**config.mk**
```make
export PLATFORM = asap7
export DESIGN_NAME = pipe_ctrl
export DESIGN_NICKNAME = d
export VERILOG_FILES = /design/src/rtl/pipe_ctrl_pkg.sv /design/src/rtl/pipe_ctrl_perf_cnt.sv /design/src/rtl/pipe_ctrl.sv
export SDC_FILE = /design/constraint.sdc
export NUM_CORES = 1
export LEC_CHECK = 0
export BUFFER_PORTS_ARGS = -buffer_cell BUFx2_ASAP7_75t_R
export CORE_MARGIN = 1
export CORE_UTILIZATION = 53
export CORNER = BC
export CTS_CLUSTER_DIAMETER = 30
export DETAILED_ROUTE_END_ITERATION = 10
export MAX_ROUTING_LAYER = M5
export PLACE_DENSITY = 0.87
export SLEW_MARGIN = 20
export SYNTH_ARGS = -nofsm -noshare
export SYNTH_HDL_FRONTEND = slang
export SYNTH_SLANG_ARGS = --single-unit
```
**constraint.sdc**
```tcl
# times in ps, capacitances in fF
create_clock -name clk -period 280 [get_ports clk]
set_input_delay 28 -clock clk [delete_from_list [all_inputs] [get_ports clk]]
set_output_delay 28 -clock clk [all_outputs]
set_load 1 [all_outputs]
```
**src/rtl/pipe_ctrl_pkg.sv**
```systemverilog
// Shared types and constants for the pipeline hazard controller:
// FSM states, hazard actions, stage indices and the stall/flush bus type.
package pipe_ctrl_pkg;

   // Bit positions of the pipeline boundaries on the stall/flush buses
   localparam int STG_PC    = 0;
   localparam int STG_IFID  = 1;
   localparam int STG_IDEX  = 2;
   localparam int STG_EXMEM = 3;
   localparam int STG_MEMWB = 4;

   localparam int DEF_NUM_STAGES = 5;

   typedef logic [DEF_NUM_STAGES-1:0] stall_bus_t;

   typedef enum logic [1:0] {
      ST_RUN   = 2'd0,
      ST_IWAIT = 2'd1,
      ST_DWAIT = 2'd2,
      ST_ERR   = 2'd3
   } state_e;

   typedef enum logic [2:0] {
      ACT_NONE    = 3'd0,
      ACT_DWAIT   = 3'd1,
      ACT_BRANCH  = 3'd2,
      ACT_LOADUSE = 3'd3,
      ACT_IWAIT   = 3'd4
   } action_e;

   // Exactly one hazard action per cycle; a data wait outranks everything.
   function automatic action_e sel_action(
      input logic dmem_wait,
      input logic br,
      input logic load_use,
      input logic imem_wait
   );
      action_e act;
      if (dmem_wait) begin
         act = ACT_DWAIT;
      end else if (br) begin
         act = ACT_BRANCH;
      end else if (load_use) begin
         act = ACT_LOADUSE;
      end else if (imem_wait) begin
         act = ACT_IWAIT;
      end else begin
         act = ACT_NONE;
      end
      return act;
   endfunction

endpackage

```
**src/rtl/pipe_ctrl_perf_cnt.sv**
```systemverilog
// Free-running event counter; counts cycles where i_inc is high and wraps
// modulo 2^CNT_W.
module perf_cnt
#(
   parameter int CNT_W = 32
)(
   input  logic             i_clk,
   input  logic             i_rst_n,
   input  logic             i_inc,
   output logic [CNT_W-1:0] o_count
);

   localparam logic [CNT_W-1:0] ONE = {{(CNT_W-1){1'b0}}, 1'b1};

   logic [CNT_W-1:0] r_count;

   // Event counter register
   always_ff @(posedge i_clk or negedge i_rst_n) begin
      if (!i_rst_n) begin
         r_count <= {CNT_W{1'b0}};
      end else if (i_inc) begin
         r_count <= r_count + ONE;
      end else begin
         r_count <= r_count;
      end
   end

   assign o_count = r_count;

endmodule

```
**src/rtl/pipe_ctrl.sv**
```systemverilog
// Pipeline hazard controller: resolves data/instruction memory waits, taken
// branches and load-use hazards into per-boundary stall and flush strobes.
module pipe_ctrl
   import pipe_ctrl_pkg::*;
#(
   parameter int NUM_STAGES  = 5,
   parameter int REG_ADDR_W  = 5,
   parameter int MEM_TIMEOUT = 15,
   parameter int CNT_W       = 32
)(
   input  logic                  clk,
   input  logic                  rst,
   input  logic                  idex_mem_re,
   input  logic [REG_ADDR_W-1:0] idex_rd,
   input  logic [REG_ADDR_W-1:0] ifid_r1,
   input  logic [REG_ADDR_W-1:0] ifid_r2,
   input  logic                  ifid_use_r1,
   input  logic                  ifid_use_r2,
   input  logic                  br_en,
   input  logic                  imem_ready,
   input  logic                  dmem_req,
   input  logic                  dmem_ready,
   output logic [NUM_STAGES-1:0] stall,
   output logic [NUM_STAGES-1:0] flush,
   output logic                  timeout_err,
   output logic [CNT_W-1:0]      cnt_stall,
   output logic [CNT_W-1:0]      cnt_flush
);

   localparam int WAIT_W = $clog2(MEM_TIMEOUT + 1);
   localparam logic [WAIT_W-1:0] WAIT_ONE   = {{(WAIT_W-1){1'b0}}, 1'b1};
   localparam logic [WAIT_W-1:0] WAIT_LIMIT = WAIT_W'(MEM_TIMEOUT);

   // A data wait holds everything up to EX/MEM and bubbles MEM/WB
   localparam logic [NUM_STAGES-1:0] STALL_DWAIT = {1'b0, {(NUM_STAGES-1){1'b1}}};
   localparam logic [NUM_STAGES-1:0] FLUSH_DWAIT = {1'b1, {(NUM_STAGES-1){1'b0}}};

   state_e                r_state;
   state_e                w_state_nxt;
   logic [WAIT_W-1:0]     r_wait_cnt;
   logic [WAIT_W-1:0]     w_wait_nxt;
   logic [WAIT_W-1:0]     w_wait_inc;
   logic                  r_timeout_err;

   logic                  w_dmem_wait;
   logic                  w_imem_wait;
   logic                  w_hit_r1;
   logic                  w_hit_r2;
   logic                  w_load_use;
   action_e               w_action;

   logic [NUM_STAGES-1:0] w_stall;
   logic [NUM_STAGES-1:0] w_flush;
   logic                  w_any_stall;
   logic                  w_any_flush;

   assign w_dmem_wait = dmem_req & ~dmem_ready;
   assign w_imem_wait = ~imem_ready;

   // Register x0 never carries a dependency
   assign w_hit_r1   = ifid_use_r1 & (idex_rd == ifid_r1);
   assign w_hit_r2   = ifid_use_r2 & (idex_rd == ifid_r2);
   assign w_load_use = idex_mem_re & (idex_rd != {REG_ADDR_W{1'b0}}) & (w_hit_r1 | w_hit_r2);

   assign w_action   = sel_action(w_dmem_wait, br_en, w_load_use, w_imem_wait);
   assign w_wait_inc = r_wait_cnt + WAIT_ONE;

   // State, wait counter and sticky error registers
   always_ff @(posedge clk or negedge rst) begin
      if (!rst) begin
         r_state       <= ST_RUN;
         r_wait_cnt    <= {WAIT_W{1'b0}};
         r_timeout_err <= 1'b0;
      end else begin
         r_state       <= w_state_nxt;
         r_wait_cnt    <= w_wait_nxt;
         r_timeout_err <= r_timeout_err | (w_state_nxt == ST_ERR);
      end
   end

   // Next state: the wait counter tracks consecutive wait cycles and trips ERR
   always_comb begin
      w_state_nxt = r_state;
      w_wait_nxt  = r_wait_cnt;
      if (r_state == ST_ERR) begin
         w_state_nxt = ST_ERR;
         w_wait_nxt  = r_wait_cnt;
      end else begin
         case (w_action)
            ACT_DWAIT: begin
               w_wait_nxt = w_wait_inc;
               if (w_wait_inc == WAIT_LIMIT) begin
                  w_state_nxt = ST_ERR;
               end else begin
                  w_state_nxt = ST_DWAIT;
               end
            end
            ACT_IWAIT: begin
               w_wait_nxt = w_wait_inc;
               if (w_wait_inc == WAIT_LIMIT) begin
                  w_state_nxt = ST_ERR;
               end else begin
                  w_state_nxt = ST_IWAIT;
               end
            end
            default: begin
               w_wait_nxt  = {WAIT_W{1'b0}};
               w_state_nxt = ST_RUN;
            end
         endcase
      end
   end

   // Stall/flush decode from state and the selected action
   always_comb begin
      w_stall = {NUM_STAGES{1'b0}};
      w_flush = {NUM_STAGES{1'b0}};
      if (!rst) begin
         w_stall = {NUM_STAGES{1'b0}};
         w_flush = {NUM_STAGES{1'b0}};
      end else if (r_state == ST_ERR) begin
         w_stall = {NUM_STAGES{1'b1}};
         w_flush = {NUM_STAGES{1'b0}};
      end else begin
         case (w_action)
            ACT_DWAIT: begin
               w_stall = STALL_DWAIT;
               w_flush = FLUSH_DWAIT;
            end
            ACT_BRANCH: begin
               w_flush[STG_IFID] = 1'b1;
               w_flush[STG_IDEX] = 1'b1;
            end
            ACT_LOADUSE: begin
               w_stall[STG_PC]   = 1'b1;
               w_stall[STG_IFID] = 1'b1;
               w_flush[STG_IDEX] = 1'b1;
            end
            ACT_IWAIT: begin
               w_stall[STG_PC]   = 1'b1;
               w_flush[STG_IFID] = 1'b1;
            end
            default: begin
               w_stall = {NUM_STAGES{1'b0}};
               w_flush = {NUM_STAGES{1'b0}};
            end
         endcase
      end
   end

   assign w_any_stall = |w_stall;
   assign w_any_flush = |w_flush;

   perf_cnt #(
      .CNT_W   (CNT_W)
   ) u_cnt_stall (
      .i_clk   (clk),
      .i_rst_n (rst),
      .i_inc   (w_any_stall),
      .o_count (cnt_stall)
   );

   perf_cnt #(
      .CNT_W   (CNT_W)
   ) u_cnt_flush (
      .i_clk   (clk),
      .i_rst_n (rst),
      .i_inc   (w_any_flush),
      .o_count (cnt_flush)
   );

   assign stall       = w_stall;
   assign flush       = w_flush;
   assign timeout_err = r_timeout_err;

endmodule

```
**asap7_excerpts/config.mk**
```make
# From asap7/config.mk (excerpt)
# A value set with ?= is a default, which the design's own settings replace.
export DONT_USE_CELLS          = *x1p*_ASAP7* *xp*_ASAP7*
export DONT_USE_CELLS          += SDF* ICG*
export IO_PLACER_H             ?= M4
export IO_PLACER_V             ?= M5
export MIN_ROUTING_LAYER       ?= M2
export MIN_CLK_ROUTING_LAYER   ?= M4
export MAX_ROUTING_LAYER       ?= M7
```
**asap7_excerpts/tech.lef**
```lef
# From asap7/lef/asap7_tech_1x_201209.lef (excerpt)
LAYER M1
  TYPE ROUTING ;
  DIRECTION VERTICAL ;
  PITCH 0.036 ;
  WIDTH 0.018 ;
END M1
LAYER M2
  TYPE ROUTING ;
  DIRECTION HORIZONTAL ;
  WIDTH 0.018 ;
  PITCH 0.045 0.036 ;
END M2
LAYER M3
  TYPE ROUTING ;
  DIRECTION VERTICAL ;
  PITCH 0.036 ;
  WIDTH 0.018 ;
END M3
LAYER M4
  TYPE ROUTING ;
  DIRECTION HORIZONTAL ;
  PITCH 0.048 ;
  WIDTH 0.024 ;
END M4
LAYER M5
  TYPE ROUTING ;
  DIRECTION VERTICAL ;
  PITCH 0.048 ;
  WIDTH 0.024 ;
END M5
LAYER M6
  TYPE ROUTING ;
  DIRECTION HORIZONTAL ;
  PITCH 0.064 ;
  WIDTH 0.032 ;
END M6
LAYER M7
  TYPE ROUTING ;
  DIRECTION VERTICAL ;
  PITCH 0.064 ;
  WIDTH 0.032 ;
  TYPE ROUTING ;
  DIRECTION VERTICAL ;
END M7
# From asap7/lef/asap7sc7p5t_28_R_1x_220121a.lef (excerpt)
SITE asap7sc7p5t
  CLASS CORE ;
  SIZE 0.054 BY 0.270 ;
END asap7sc7p5t
```
**asap7_excerpts/setRC.tcl**
```tcl
# From asap7/setRC.tcl (excerpt)
# Resistance in kohm and capacitance in fF, per um of wire. Final timing uses extracted values instead.
set_layer_rc -layer M2 -resistance 4.62311E-02 -capacitance 1.84542E-01
set_layer_rc -layer M3 -resistance 3.63251E-02 -capacitance 1.53955E-01
set_layer_rc -layer M4 -resistance 2.03083E-02 -capacitance 1.89434E-01
set_layer_rc -layer M5 -resistance 1.93005E-02 -capacitance 1.71593E-01
set_layer_rc -layer M6 -resistance 1.18619E-02 -capacitance 1.76146E-01
set_layer_rc -layer M7 -resistance 1.25311E-02 -capacitance 1.47030E-01
set_wire_rc -signal -resistance 3.23151E-02 -capacitance 1.73323E-01
set_wire_rc -clock -resistance 5.13971E-02 -capacitance 1.44549E-01
```
**asap7_excerpts/cells.lib**
```liberty
/* Excerpt of the cell library that the flow read, with its values unchanged. It holds, for a
   selection of cell families, the type with the most total area after synthesis. It also covers
   part of the worst setup path after layout. Some of that path's arcs have their delay table, with
   only the index points near the path's slews and loads. Further tables are examples, with their
   first few index points only. All files have the units and conditions of the first. Other cells,
   attributes and tables are omitted. */
/* asap7/lib/NLDM/asap7sc7p5t_INVBUF_RVT_FF_nldm_220122.lib.gz */
library (asap7sc7p5t_INVBUF_RVT_FF_nldm_211120) {
  delay_model : table_lookup;
  capacitive_load_unit (1,ff);
  leakage_power_unit : "1pW";
  time_unit : "1ps";
  voltage_unit : "1V";
  nom_temperature : 0;
  nom_voltage : 0.77;
  operating_conditions (PVT_0P77V_0C) {
    process : 1;
    temperature : 0;
    voltage : 0.77;
  }
  cell (INVx1_ASAP7_75t_R) {
    area : 0.04374;
    leakage_power () {
      value : 32.6162;
    }
    pin (Y) {
      direction : output;
      function : "!A";
    }
    pin (A) {
      direction : input;
      capacitance : 0.683716;
    }
  }
}
/* asap7/lib/NLDM/asap7sc7p5t_SIMPLE_RVT_FF_nldm_211120.lib.gz */
library (asap7sc7p5t_SIMPLE_RVT_FF_nldm_250407) {
  lu_table_template (delay_template_7x7) {
    variable_1 : input_net_transition;
    variable_2 : total_output_net_capacitance;
  }
  power_lut_template (power_template_7x7) {
    variable_1 : input_transition_time;
    variable_2 : total_output_net_capacitance;
  }
  cell (OR2x2_ASAP7_75t_R) {
    area : 0.08748;
    pin (Y) {
      direction : output;
      function : "(A) + (B)";
      timing () {
        related_pin : "A";
        timing_sense : positive_unate;
        timing_type : combinational;
        cell_fall (delay_template_7x7) {
          index_1 ("10, 20");
          index_2 ("1.44, 2.88, 5.76");
          values ( \
            "17.8061, 20.2612, 24.362", \
            "20.041, 22.4971, 26.5933" \
          );
        }
      }
    }
    pin (A) {
      direction : input;
      capacitance : 0.574119;
    }
    pin (B) {
      direction : input;
      capacitance : 0.572042;
    }
  }
  cell (OR4x1_ASAP7_75t_R) {
    area : 0.10206;
    pin (Y) {
      direction : output;
      function : "(A) + (B) + (C) + (D)";
      timing () {
        related_pin : "D";
        timing_sense : positive_unate;
        timing_type : combinational;
        cell_fall (delay_template_7x7) {
          index_1 ("5, 10");
          index_2 ("2.88, 5.76");
          values ( \
            "33.0621, 40.9857", \
            "33.85, 41.7729" \
          );
        }
      }
    }
    pin (A) {
      direction : input;
      capacitance : 0.65693;
    }
    pin (B) {
      direction : input;
      capacitance : 0.613645;
    }
    pin (C) {
      direction : input;
      capacitance : 0.612334;
    }
    pin (D) {
      direction : input;
      capacitance : 0.630443;
    }
  }
  cell (OR5x1_ASAP7_75t_R) {
    area : 0.11664;
    pin (Y) {
      direction : output;
      function : "(A) + (B) + (C) + (D) + (E)";
      timing () {
        related_pin : "D";
        timing_sense : positive_unate;
        timing_type : combinational;
        cell_fall (delay_template_7x7) {
          index_1 ("10, 20, 40");
          index_2 ("1.44, 2.88, 5.76");
          values ( \
            "35.1254, 40.2692, 48.7728", \
            "36.7786, 41.9195, 50.4247", \
            "39.5975, 44.7668, 53.2798" \
          );
        }
      }
      timing () {
        related_pin : "E";
        timing_sense : positive_unate;
        timing_type : combinational;
        cell_fall (delay_template_7x7) {
          index_1 ("20, 40, 80");
          index_2 ("0.72, 1.44, 2.88");
          values ( \
            "33.7983, 36.968, 42.1233", \
            "36.176, 39.3605, 44.5211", \
            "39.1863, 42.4702, 47.7857" \
          );
        }
      }
    }
    pin (A) {
      direction : input;
      capacitance : 0.56734;
    }
    pin (B) {
      direction : input;
      capacitance : 0.522478;
    }
    pin (C) {
      direction : input;
      capacitance : 0.520474;
    }
    pin (D) {
      direction : input;
      capacitance : 0.52088;
    }
    pin (E) {
      direction : input;
      capacitance : 0.561649;
    }
  }
  cell (XNOR2x2_ASAP7_75t_R) {
    area : 0.16038;
    cell_leakage_power : 154.365;
    leakage_power () {
      value : 154.365;
    }
    pin (Y) {
      direction : output;
      function : "(A * B) + (!A * !B)";
      timing () {
        related_pin : "B";
        timing_sense : non_unate;
        timing_type : combinational;
        cell_rise (delay_template_7x7) {
          index_1 ("10, 20, 40");
          index_2 ("1.44, 2.88");
          values ( \
            "21.748, 24.0141", \
            "24.3823, 26.647", \
            "27.984, 30.251" \
          );
        }
      }
      internal_power () {
        related_pin : "B";
        rise_power (power_template_7x7) {
          index_1 ("5, 10");
          index_2 ("1.44, 2.88");
          values ( \
            "1.28126, 1.30148", \
            "1.26902, 1.28803" \
          );
        }
      }
    }
    pin (A) {
      direction : input;
      capacitance : 1.08224;
    }
    pin (B) {
      direction : input;
      capacitance : 1.01434;
    }
  }
}
/* asap7/lib/NLDM/asap7sc7p5t_SEQ_RVT_FF_nldm_220123.lib */
library (asap7sc7p5t_SEQ_RVT_FF_nldm_220123) {
  lu_table_template (delay_template_7x7) {
    variable_1 : input_net_transition;
    variable_2 : total_output_net_capacitance;
  }
  power_lut_template (passive_power_template_7x1) {
    variable_1 : input_transition_time;
  }
  cell (DFFASRHQNx1_ASAP7_75t_R) {
    area : 0.37908;
    leakage_power () {
      value : 190.671;
    }
    pin (QN) {
      direction : output;
      function : "IQN";
      timing () {
        related_pin : "CLK";
        timing_sense : non_unate;
        timing_type : rising_edge;
        cell_fall (delay_template_7x7) {
          index_1 ("20, 40");
          index_2 ("1.44, 2.88");
          values ( \
            "44.7739, 51.0991", \
            "48.9207, 55.2367" \
          );
        }
      }
    }
    pin (CLK) {
      direction : input;
      capacitance : 0.503152;
      internal_power () {
        when : "(!D * !RESETN * !SETN * !QN)";
        rise_power (passive_power_template_7x1) {
          index_1 ("5, 10");
          values ( \
            "0.3345, 0.32966" \
          );
        }
      }
    }
    pin (D) {
      direction : input;
      capacitance : 0.623429;
    }
    pin (RESETN) {
      direction : input;
      capacitance : 0.802909;
    }
    pin (SETN) {
      direction : input;
      capacitance : 1.16446;
    }
    ff (IQN,IQNN) {
      clear : "!SETN";
      clocked_on : "CLK";
      next_state : "!D";
      preset : "!RESETN";
    }
  }
}
```
## Word level (Yosys, flattened, before mapping)

Index checks and enable logic that the tools add are counted.

- Register bits: 71
- Input bits: 24
- Output and inout port bits: 75
- Word-level logic and storage cells: 52

- Add/sub/neg operators: 3
- Eq/ne operators: 9
- Muxes and demuxes: 19
- Bitwise operators: 8
- Reductions and logical operators: 8

Operators by type and width:

| operator | number |
|---|---|
| 32-bit by 1-bit adder with 32-bit output, second input constant | 2 |
| 5-bit two-way mux | 4 |
| 3-bit two-way mux | 4 |
| 5-bit == test | 2 |
| 5-bit OR reduction | 2 |
| 2-bit two-way mux | 4 |
| 2-bit OR reduction | 4 |
| 3-bit by 2-bit == test with 1-bit output, second input constant | 2 |
| 1-bit bitwise AND | 5 |
| 1-bit two-way mux | 5 |
| 5-bit nonzero test | 1 |
| 4-bit by 1-bit adder with 4-bit output, second input constant | 1 |
| 2-bit == test, second input constant | 2 |
| 4-bit == test, second input constant | 1 |
| 4-bit two-way mux | 1 |
| 2-bit case mux with 2 select lines | 1 |
| 3-bit by 1-bit == test with 1-bit output, second input constant | 1 |
| 3-bit == test, second input constant | 1 |
| 3-bit OR reduction | 1 |
| 1-bit bitwise OR | 2 |
| 1-bit inverter | 1 |

## Logic depth before layout (Yosys ltp)

- Depth after elaboration: 13
- Mapped depth: 7
- Gate-level depth less buffers: 6

## By module

From an unflattened synthesis, not the netlist that was laid out.

- Cell total of the unflattened synthesis: 423
- Area total of the unflattened synthesis: 61.819 µm²

By module, submodules not included:

| module | instances | cells each | area an instance (µm²) |
|---|---|---|---|
| perf_cnt | 2 | 172 | 25.763 |
| pipe_ctrl | 1 | 79 | 10.293 |

## Worst setup path after synthesis

Ideal clock, no wire load.

- Kind: register to register
- Start point: register u_cnt_stall.r_count[1] (netlist: u_cnt_stall.o_count[1])
- End point: register u_cnt_stall.r_count[27] (netlist: u_cnt_stall.o_count[27])
- Setup time: 14.7 ps
- Arrival: 248.2 ps
- Setup slack: 17.2 ps
- Stages on the path, launching flop included: 7
- Buffers on the path: 0
- Period minus slack after synthesis: 262.8 ps
- Path through: DFFASRHQNx1 OR5x1 OR5x1 OR2x2 OR4x1 OR5x1 XNOR2x2

- Word-level cells in the longest chain between the ends: 1

RTL lines:

| what | RTL line | source |
|---|---|---|
| from (decl) | pipe_ctrl_perf_cnt.sv:15 | `logic [CNT_W-1:0] r_count;` |
| from (signal assigned) | pipe_ctrl_perf_cnt.sv:20 | `r_count <= {CNT_W{1'b0}};` |
| from (signal assigned) | pipe_ctrl_perf_cnt.sv:22 | `r_count <= r_count + ONE;` |
| from (signal assigned) | pipe_ctrl_perf_cnt.sv:24 | `r_count <= r_count;` |
| 32-bit by 1-bit adder with 32-bit output | pipe_ctrl_perf_cnt.sv:22 |  |

Every way passes these cells.
A chain may end at the register's enable or synchronous reset.

## Worst setup path in the final report

- Start point: register u_cnt_stall.r_count[4] (netlist: u_cnt_stall.o_count[4])
- End point: register u_cnt_stall.r_count[27] (netlist: u_cnt_stall.o_count[27])

Same word-level chain as after synthesis.

## Cells and area after synthesis, for the excerpt's cell types

Instances and area:

| library cell | number | area (µm²) |
|---|---|---|
| DFFASRHQNx1 | 71 | 26.915 |
| XNOR2x2 | 67 | 10.745 |
| INVx1 | 73 | 3.193 |
| OR4x1 | 23 | 2.347 |
| OR5x1 | 14 | 1.633 |
| OR2x2 | 12 | 1.050 |
| other types (20) | 125 | 11.562 |
| all cells | 385 | 57.445 |

## Worst setup path after layout, arc by arc

Loads are pin plus wire capacitance. Wire resistance can move a delay away from a plain table lookup.

- Kind: register to register
- Clock arrival at the launching flip-flop: 48.5 ps

Arcs:

| library cell | timing arc | transitions | wire delay to the input (ps) | slew at the input (ps) | load (fF) | arc delay (ps) |
|---|---|---|---|---|---|---|
| DFFASRHQNx1 | CLK->QN | rise->fall | 0.0 | 29.8 | 2.19 | 50.0 |
| OR5x1 | D->Y | fall->fall | 0.1 | 23.6 | 3.25 | 43.4 |
| OR5x1 | D->Y | fall->fall | 0.2 | 25.1 | 1.54 | 37.8 |
| OR2x2 | A->Y | fall->fall | 0.1 | 16.2 | 2.04 | 20.1 |
| OR4x1 | D->Y | fall->fall | 0.2 | 9.8 | 4.41 | 37.8 |
| OR5x1 | E->Y | fall->fall | 0.5 | 30.0 | 1.08 | 36.6 |
| XNOR2x2 | B->Y | fall->rise | 0.1 | 13.5 | 0.78 | 21.6 |

- Arrival: 297.2 ps
- Data required time: 315.0 ps
- Setup slack: 17.8 ps

==> reports/metrics.cfg <==
[sta]
tns_ps=0
setup_viol=0
max_freq_mhz=3810
hold_viol=0
rsz0062_at_grt=false
skew_ps=5.45
period_share=0.937
slew_headroom=0.451
drv_slew=0
min_period_ps=262
tightest_slew_ps=176

[outcome]
status=finished clean

[drt]
firstDrtPassIters=3
drt_iter0_markers=81
num_vias=4100
ant_nets=0
detail_route.drc_violations=0
via_per_inst=6.34
wire_per_inst_um=1.69
finalWirelength_mm=1.09

[place]
dp.cells=626
place_congestion=0.584
portBuffers=96
place_hpwl_um=849
placed_area_um2=69.8

[floorplanning]
rows=38
dieArea_um2=154
initial_utilization=0.540
dieWidth_um=12.4
ios=99
core_area_um2=106
fp.dieH_um=12.4

[clocking]
clock_latency_ps=48
htree_num_levels=3
clk_pin_slew_ps=30
cts_num_sinks=71
root_buffer=BUFx2
cts_max_path_buffers=2
cts_tree=done
ctsResizeCount=0
cts_buffers=9

[finish]
regArea_um2=26.9
fin_area_um2=71.7
layout.nets=590
area_delta_synth_final_pct=24.7
fin_util=0.674
fillers=521
drive_gt1_frac=0.405
final_cells=647
diodes=0
multi_input_area_um2=26.2

[min_path]
hp-class=input pin to async pin

[critical_path]
reg2reg_from=u_cnt_stall.o_count[4]
cpPeakStageDelay_ps=50
slowest_stage=DFFASRHQNx1
critPathKind=register to register
path_cells=OR5x1 > OR5x1 > OR2x2 > OR4x1 > OR5x1 > XNOR2x2
crit_arrival_ps=297
start_kind=register
cp-end-kind=register
crit_fanout=5
r2r_slack_ps=18
rr_endpoint=u_cnt_stall.o_count[27]
critPathRequiredTime_ps=315
crit_top_cell=OR5x1
r2r_cells=6

[synth]
synth.avg_cell_area_um2=0.149
ys_seq_area_frac=0.469
ys.flop_type=DFFASRHQNx1
ys_types=26
synth_area_um2=57.4
ys_seq_elements=71
synth-async-reset-ratio=1.00
synthCells=385
ys_warn_count=1

[job]
drv_cap=0

[global_routing]
gr-total-overflow=0
grt_pass1_vias=3943
grt_max_degree=75
grt_usage=0.118
grt_pass1_wl_mm=1.81

[power_and_ir_drop]
power_mw=1.04
ir_drop_uv=5160
p_leak_nw=39.9
power_density_nw_per_um2=14500

[worst max-delay path by stage]
| stage | from | endpoint | slack, ps | cells past startpoint |
|---|---|---|---|---|
| final | u_cnt_stall.o_count[4] | u_cnt_stall.o_count[27] | 18 | 6 |
| after global routing | u_cnt_stall.o_count[4] | u_cnt_stall.o_count[27] | 14 | 6 |
| after CTS | r_state[1] | stall[0] | 8 | 6 |
| after detailed placement | u_cnt_stall.o_count[4] | u_cnt_stall.o_count[27] | 27 | 6 |
| after global placement | u_cnt_stall.o_count[4] | u_cnt_stall.o_count[27] | 30 | 6 |
| after floorplan | u_cnt_stall.o_count[1] | u_cnt_stall.o_count[27] | 17 | 6 |
[synthesized netlist by cell type, types with 3 or more instances]
cell / count / share of area
AND2x2: 15 / 0.023
AND3x1: 12 / 0.018
AND4x1: 10 / 0.018
AND5x1: 5 / 0.010
AO21x1: 7 / 0.011
BUFx2: 13 / 0.016
DFFASRHQNx1: 71 / 0.47
INVx1: 73 / 0.056
NAND2x1: 4 / 0.0061
NOR2x1: 14 / 0.021
OA211x2: 3 / 0.0061
OA21x2: 4 / 0.0071
OAI21x1: 7 / 0.014
OR2x2: 12 / 0.018
OR3x1: 23 / 0.035
OR4x1: 23 / 0.041
OR5x1: 14 / 0.028
XNOR2x2: 67 / 0.19
[cells in the final DEF (no fill, tap or decap), drive strengths merged, types with 10 or more instances in the layout]
cell / n
OR3: 24
AND4: 10
OR5: 14
BUF: 123
INV: 79
DFFASRHQN: 71
AND3: 12
AND2: 15
TIEHI: 71
OR4: 23
OR2: 12
XNOR2: 68
NOR2: 14
[kinds of logic (layout without fill, tap and decap cells)]
group / after synthesis / count (layout) / share of synthesized area
simple gates: 134 / 134 / 0.224
buf+inv: 87 / 202 / 0.0736
xor+xnor: 68 / 68 / 0.190
compound gates: 23 / 23 / 0.0426
other cells: 2 / 73 / 0.00152
flops: 71 / 71 / 0.469
[cell type report]
type | count | share of cell area
clock buffers | 10 | 0.0124
clock inverters | 6 | 0.00712
inverters | 73 | 0.0446
multi-input cells | 225 | 0.366
flip-flops and latches | 71 | 0.376
well taps | 76 | 0.0309
tie cells | 73 | 0.0446
repair buffers | 113 | 0.119
[worst max-delay path: cells and delay by family (launching register included)]
| family | cells | cell delay, ps |
|---|---|---|
| xor+xnor | 1 | 22 |
| simple gates | 5 | 176 |
| flops | 1 | 50 |
[registers in the layout (all words and copies together) (netlist names)]
register and cells:
u_cnt_stall.o_count 32, r_state 2, r_wait_cnt 4, u_cnt_flush.o_count 32
timeout_err 1
[what timing repair did]
| item | in CTS | in global routing |
|---|---|---|
| hold buffers | 1 | 0 |
| hold endpoints to repair | 10 | 0 |
| setup buffers | 0 | 4 |
| endpoints found under the setup margin | 0 | 1 |
[power breakdown]
group | switching [mW] | internal (mW)
logic | 0.168 | 0.209
registers | 0.0515 | 0.382
clock network | 0.148 | 0.0816
[metrics by stage]
step	hold WS [ps]	setup slack, ps
after floorplan	11.1	17.2
after global placement	42.0	29.7
after detailed placement	43.5	27.1
after CTS	4.27	8.23
after global routing	2.87	13.7
final	3.81	17.8
[layer usage]
layer / share of wire / up-vias / routed length [um] / GRT usage
M7: 0 / - / 0 / -
M6: 0 / 0 / 0 / -
M5: 0.047 / 0 / 51 / 0.0348
M4: 0.11 / 60 / 120 / 0.0368
M3: 0.50 / 264 / 544 / 0.181
M2: 0.34 / 2233 / 376 / 0.193
M1: - / 1543 / - / -
(Power assumes the default switching activity.)
